### src/rtl/line_editor_pkg.sv
// Shared types and character constants for the AXI-Stream line editor.
// Case-swap helper is used only when LINE_EDITOR_CASE_INVERT_EN is defined.
package line_editor_pkg;

  typedef enum logic [1:0] {
    ST_COLLECT = 2'd0,
    ST_EMIT    = 2'd1,
    ST_EMIT_CR = 2'd2,
    ST_EMIT_LF = 2'd3
  } state_e;

  localparam logic [7:0] CHR_CR   = 8'h0D;
  localparam logic [7:0] CHR_LF   = 8'h0A;
  localparam logic [7:0] CHR_BS   = 8'h08;
  localparam logic [7:0] CHR_DEL  = 8'h7F;
  localparam logic [7:0] PRINT_LO = 8'h20;
  localparam logic [7:0] PRINT_HI = 8'h7E;

  function automatic logic is_printable(input logic [7:0] c);
    return (c >= PRINT_LO) && (c <= PRINT_HI);
  endfunction

  // Letters differ from their other case only in bit 5.
  function automatic logic [7:0] case_swap(input logic [7:0] c);
    if (((c >= 8'h41) && (c <= 8'h5A)) || ((c >= 8'h61) && (c <= 8'h7A)))
      return c ^ 8'h20;
    return c;
  endfunction

endpackage

### src/rtl/line_editor_ram.sv
// Line buffer storage: synchronous write, combinational read.
module line_editor_ram #(
  parameter int DEPTH = 64,
  parameter int AW    = $clog2(DEPTH)
) (
  input  logic          clk,
  input  logic          wr_en_i,
  input  logic [AW-1:0] wr_addr_i,
  input  logic [7:0]    wr_data_i,
  input  logic [AW-1:0] rd_addr_i,
  output logic [7:0]    rd_data_o
);

  logic [7:0] mem_q [DEPTH];

  always_ff @(posedge clk) begin
    if (wr_en_i)
      mem_q[wr_addr_i] <= wr_data_i;
  end

  assign rd_data_o = mem_q[rd_addr_i];

endmodule

### src/rtl/axis_line_editor.sv
// Collects an edited text line from an AXI-Stream byte source and replays it with CR LF.
// Optional case inversion of replayed text: define LINE_EDITOR_CASE_INVERT_EN.
module axis_line_editor
  import line_editor_pkg::*;
#(
  parameter int MAX_LEN = 64
) (
  input  logic       clk,
  input  logic       sresetn,
  input  logic       s_axis_tvalid,
  output logic       s_axis_tready,
  input  logic [7:0] s_axis_tdata,
  output logic       m_axis_tvalid,
  input  logic       m_axis_tready,
  output logic [7:0] m_axis_tdata,
  output logic       m_axis_tlast,
  output logic [7:0] overflow_count,
  output logic       busy
);

  localparam int LW = $clog2(MAX_LEN + 1);
  localparam int IW = $clog2(MAX_LEN);

  state_e        state_q, state_d;
  logic [LW-1:0] len_q, len_d;
  logic [LW-1:0] rd_q, rd_d;
  logic [7:0]    ovf_q, ovf_d;
  logic          wr_en;
  logic [7:0]    rd_data;
  logic [7:0]    emit_byte;
  logic          in_hs;
  logic          out_hs;

  line_editor_ram #(
    .DEPTH (MAX_LEN),
    .AW    (IW)
  ) u_ram (
    .clk       (clk),
    .wr_en_i   (wr_en),
    .wr_addr_i (len_q[IW-1:0]),
    .wr_data_i (s_axis_tdata),
    .rd_addr_i (rd_q[IW-1:0]),
    .rd_data_o (rd_data)
  );

`ifdef LINE_EDITOR_CASE_INVERT_EN
  assign emit_byte = case_swap(rd_data);
`else
  assign emit_byte = rd_data;
`endif

  // Handshake outputs are held off while reset is asserted.
  assign s_axis_tready  = sresetn && (state_q == ST_COLLECT);
  assign m_axis_tvalid  = sresetn && (state_q != ST_COLLECT);
  assign m_axis_tlast   = sresetn && (state_q == ST_EMIT_LF);
  assign busy           = (state_q != ST_COLLECT);
  assign overflow_count = ovf_q;

  assign in_hs  = s_axis_tvalid && s_axis_tready;
  assign out_hs = m_axis_tvalid && m_axis_tready;

  always_comb begin
    case (state_q)
      ST_EMIT:    m_axis_tdata = emit_byte;
      ST_EMIT_CR: m_axis_tdata = CHR_CR;
      ST_EMIT_LF: m_axis_tdata = CHR_LF;
      default:    m_axis_tdata = 8'h00;
    endcase
  end

  always_comb begin
    state_d = state_q;
    len_d   = len_q;
    rd_d    = rd_q;
    ovf_d   = ovf_q;
    wr_en   = 1'b0;
    case (state_q)
      ST_COLLECT: begin
        if (in_hs) begin
          if (is_printable(s_axis_tdata)) begin
            if (len_q < LW'(MAX_LEN)) begin
              wr_en = 1'b1;
              len_d = len_q + LW'(1);
            end else if (ovf_q != 8'hFF) begin
              ovf_d = ovf_q + 8'd1;
            end
          end else if ((s_axis_tdata == CHR_BS) || (s_axis_tdata == CHR_DEL)) begin
            if (len_q != '0)
              len_d = len_q - LW'(1);
          end else if (s_axis_tdata == CHR_CR) begin
            rd_d    = '0;
            state_d = (len_q != '0) ? ST_EMIT : ST_EMIT_CR;
          end
        end
      end
      ST_EMIT: begin
        if (out_hs) begin
          rd_d = rd_q + LW'(1);
          if (rd_q == len_q - LW'(1))
            state_d = ST_EMIT_CR;
        end
      end
      ST_EMIT_CR: begin
        if (out_hs)
          state_d = ST_EMIT_LF;
      end
      ST_EMIT_LF: begin
        if (out_hs) begin
          len_d   = '0;
          rd_d    = '0;
          state_d = ST_COLLECT;
        end
      end
      default: state_d = ST_COLLECT;
    endcase
  end

  always_ff @(posedge clk) begin
    if (!sresetn) begin
      state_q <= ST_COLLECT;
      len_q   <= '0;
      rd_q    <= '0;
      ovf_q   <= 8'h00;
    end else begin
      state_q <= state_d;
      len_q   <= len_d;
      rd_q    <= rd_d;
      ovf_q   <= ovf_d;
    end
  end

endmodule

### config.mk
export PLATFORM = asap7
export DESIGN_NAME = axis_line_editor
export DESIGN_NICKNAME = d
export VERILOG_FILES = /design/src/rtl/line_editor_pkg.sv /design/src/rtl/line_editor_ram.sv /design/src/rtl/axis_line_editor.sv
export SDC_FILE = /design/constraint.sdc
export NUM_CORES = 1
export LEC_CHECK = 0
export ABC_AREA = 1
export BUFFER_PORTS_ARGS = -buffer_cell BUFx2_ASAP7_75t_R
export CORE_ASPECT_RATIO = 0.8
export CORE_MARGIN = 2.5
export CORE_UTILIZATION = 40
export CORNER = TC
export CTS_BUF_LIST = BUFx8_ASAP7_75t_R
export CTS_CLUSTER_SIZE = 24
export DETAILED_ROUTE_END_ITERATION = 12
export HOLD_SLACK_MARGIN = 3.0
export PLACE_DENSITY = 0.63
export SLEW_MARGIN = 20
export SYNTH_ARGS = -nofsm -noshare
export SYNTH_HDL_FRONTEND = slang
export SYNTH_SLANG_ARGS = --single-unit
### constraint.sdc
# times in ps, capacitances in fF
create_clock -name clk -period 340 [get_ports clk]
set_input_delay 68 -clock clk [delete_from_list [all_inputs] [get_ports clk]]
set_output_delay 68 -clock clk [all_outputs]
set_load 5 [all_outputs]
==> qor.csv <==
stage,metric,value,unit
drt,first_iter_violations,555,
setup_path,crit_top_cell,AOI21x1,
setup_path,path_cells,BUFx12f > BUFx10 > AOI21x1 > OAI21x1 > AOI21x1 > OAI21x1 > AOI21x1 > OAI21x1 > AOI21x1 > BUFx3,
setup_path,cp_slowest_stage_delay,81,ps
die,ios,32,
sta,hold_viol,0,
clock_network,clockBufferDepth,3,
synth,yosysSeqAreaShare,0.367,
clock_network,insertion_delay,94,ps
finish,fillers,5148,
min_path,worstHoldStart,sresetn,
finish,syn_to_final_growth,15.1,%
drt,antenna_left,0,
drt,drc,0,
die,initial_utilization,0.407,
pwr,vdd_drop_max,0.00381,V
sta,setup_viol,106,
min_path,hold_path_class,input port to flip-flop,
sta,setup_slack,-165,ps
pwr,p_total,0.00411,W
setup_path,path_delay_family,compound AO/OA/AOI/OAI gates,
pwr,leakage,555,nW
finish,layout-drive-gt1-share,0.238,
setup_path,r2r_end,u_ram.mem_q[41][5],
sta,period_needed,505,ps
setup_path,end_kind,output port,
sta,period_share,1.48,
synth,netlist_instances,3309,
outcome,violations,setup timing,
drt,dr.pass1.iters,4,
drt,vias,30000,
die,coreArea,1060,sq um
sta,drv_slew,0,
synth,syn_area,430,sq um
setup_path,slowest_stage,DFFHQNx3,
drt,wl_per_cell,2.96,um
synth,synth-seq-cells,542,
synth,avgSynthCellArea,0.130,sq um
finish,nets,3503,
clock_network,cts.sinks,542,
setup_path,critical_path_class,flip-flop to output port,
setup_path,r2r_cells,12,
grt,grt.total_usage,0.0892,
setup_path,rrSetupSlack,-18,ps
setup_path,crit_fanout,26,
placed_design,numPortBuffers,31,
min_path,hold-path-endpoint,len_q[3],
finish,mostFrequentLayoutCells,"OAI21x1 (579), DFFHQNx1 (538), NAND2x1 (399)",
sta,rsz0062_at_grt,yes,
sta,slew-limit-headroom,0.242,
outcome,status,finished with violations,
die,die_x,41.7,um
setup_path,worstPathArrival,437,ps
placed_design,post-dp-hpwl,7290,um
sta,clock_skew,5.96,ps
pwr,powerDensity,8300,nW/um^2
min_path,whs_path_depth,4,
sta,fmax,1.98,GHz
clock_network,ctsRootBufferMaster,BUFx8,
grt,grt-ovfl-total,0,
sta,fin_setup_tns,-1820,ps
placed_design,gp_congestion,0.571,
synth,yosys_warnings,1,
grt,grt_max_degree,57,
clock_network,clkSlewWorstSetupHoldPaths,16,ps
grt,grt_pass1_vias,25000,
setup_path,critPathRequiredTime,272,ps
setup_path,cp_num_buf_inv,3,
die,fp.dieH,34.3,um
die,dieArea,1430,sq um
finish,final_common_cell,OAI21x1,
clock_network,htree_levels,3,
drt,drt-total-wl,11300,um
setup_path,crit_path_start_kind,flip-flop,
drt,vias_per_cell,7.90,
grt,grt_pass1_wl,15800,um
setup_path,r2r_start,state_q[0],
clock_network,tritoncts,built,
die,rows,107,
clock_network,cts_buffers,66,
synth,synth_cell_types,31,
sta,worstMarginPinSlew,242,ps
synth,syn_nets,3321,
job,cap_violations,0,
finish,diodes,0,
cells by family (layout without fill, tap and decap cells):
logic type      count (synthesis)  after routing  synth area share
buf+inv                       553            766            0.0800
xor+xnor                       15             15           0.00559
simple gates                 1096           1109             0.261
flops                         542            542             0.367
compound gates               1103           1103             0.286
how the worst max path moves through the flow:
stage          cells past startpoint  slack, ps  startpoint                  to
6_report                          10       -165   flip-flop     m_axis_tdata[5]
5_1_grt                           12       -179   flip-flop     m_axis_tdata[3]
4_1_cts                           12       -163   flip-flop     m_axis_tdata[2]
3_5_place_dp                      10        -60   flip-flop     m_axis_tdata[2]
3_3_place_gp                      11        -58   flip-flop     m_axis_tdata[2]
2_1_floorplan                     11        -29  state_q[1]  u_ram.mem_q[12][4]
per-stage QoR:
step           setup WS (ps)  instance area (sq um)  hold slack [ps]   util  std cells
3_5_place_dp           -59.6                    451             50.1  0.426       3592
3_3_place_gp           -58.4                    451             49.7  0.426       3592
5_1_grt                 -179                    496             8.66  0.469       3803
2_1_floorplan          -29.1                    437             48.2      -       3309
6_report                -165                    496             15.4  0.469       3803
4_1_cts                 -163                    471             7.74  0.445       3724
cell usage after synthesis (all sizes together):
| library cell | n | share of area |
|---|---|---|
| OAI21 | 579 | 0.16 |
| DFFHQN | 542 | 0.37 |
| NAND2 | 469 | 0.097 |
| AOI21 | 289 | 0.078 |
| INV | 283 | 0.029 |
| BUF | 270 | 0.051 |
| NOR2 | 187 | 0.039 |
| NAND3 | 175 | 0.066 |
| AO21 | 150 | 0.030 |
| OR3 | 139 | 0.028 |
| AND2 | 80 | 0.019 |
| OA21 | 79 | 0.019 |
| OR2 | 21 | 0.0043 |
| AND3 | 15 | 0.0030 |
| XOR2 | 15 | 0.0056 |
| NOR3 | 8 | 0.0039 |
| OAI22 | 5 | 0.0017 |
| AND4 | 2 | 0.00047 |
| AOI22 | 1 | 0.00034 |
where the power goes:
group	switching (W)	leakage [nW]	internal [W]	total (W)
Clock	0.000719	21.5	0.000854	0.00157
Combinational	0.000278	417	0.000173	0.000452
Sequential	0.0000611	117	0.00203	0.00209
registers in the layout (all words and copies together) (netlist names), named ones only:
register / count
state_q: 2
overflow_count: 8
rd_q: 7
u_ram.mem_q: 512
len_q: 7
cell type report:
| cell class | count | area (sq um) | share of cell area |
|---|---|---|---|
| Sequential cell | 542 | 158 | 0.319 |
| Clock buffer | 84 | 14.7 | 0.0297 |
| Inverter | 283 | 12.8 | 0.0259 |
| Timing Repair Buffer | 370 | 48.8 | 0.0984 |
| Multi-Input combinational cell | 2227 | 252 | 0.508 |
| Clock inverter | 28 | 1.63 | 0.00329 |
| Tap cell | 268 | 7.81 | 0.0158 |
| Timing Repair inverter | 1 | 0.0875 | 0.000177 |
routing by layer:
layer	up-vias	track usage	routed length (um)
M4	186	0.0194	1050
M3	1556	0.170	5270
M7	-	0	0
M5	0	0.0125	202
M1	11200	-	-
M6	0	0	0
M2	17100	0.230	4730
tightest hold or removal path, stage by stage:
cell     delay (ps)
BUFx2            16
BUFx3            21
OAI21x1           9
AOI21x1           8
what timing repair did:
item / in CTS / in global routing
gates cloned: 6 / 22
pin swaps: 12 / 58
hold buffers: 0 / 0
endpoints found under the setup margin: 20 / 318
resized for setup: 40 / 230
setup buffers: 14 / 58
endpoints found under the hold margin: 0 / 0
No activity file was read; power rests on OpenSTA's default activity.
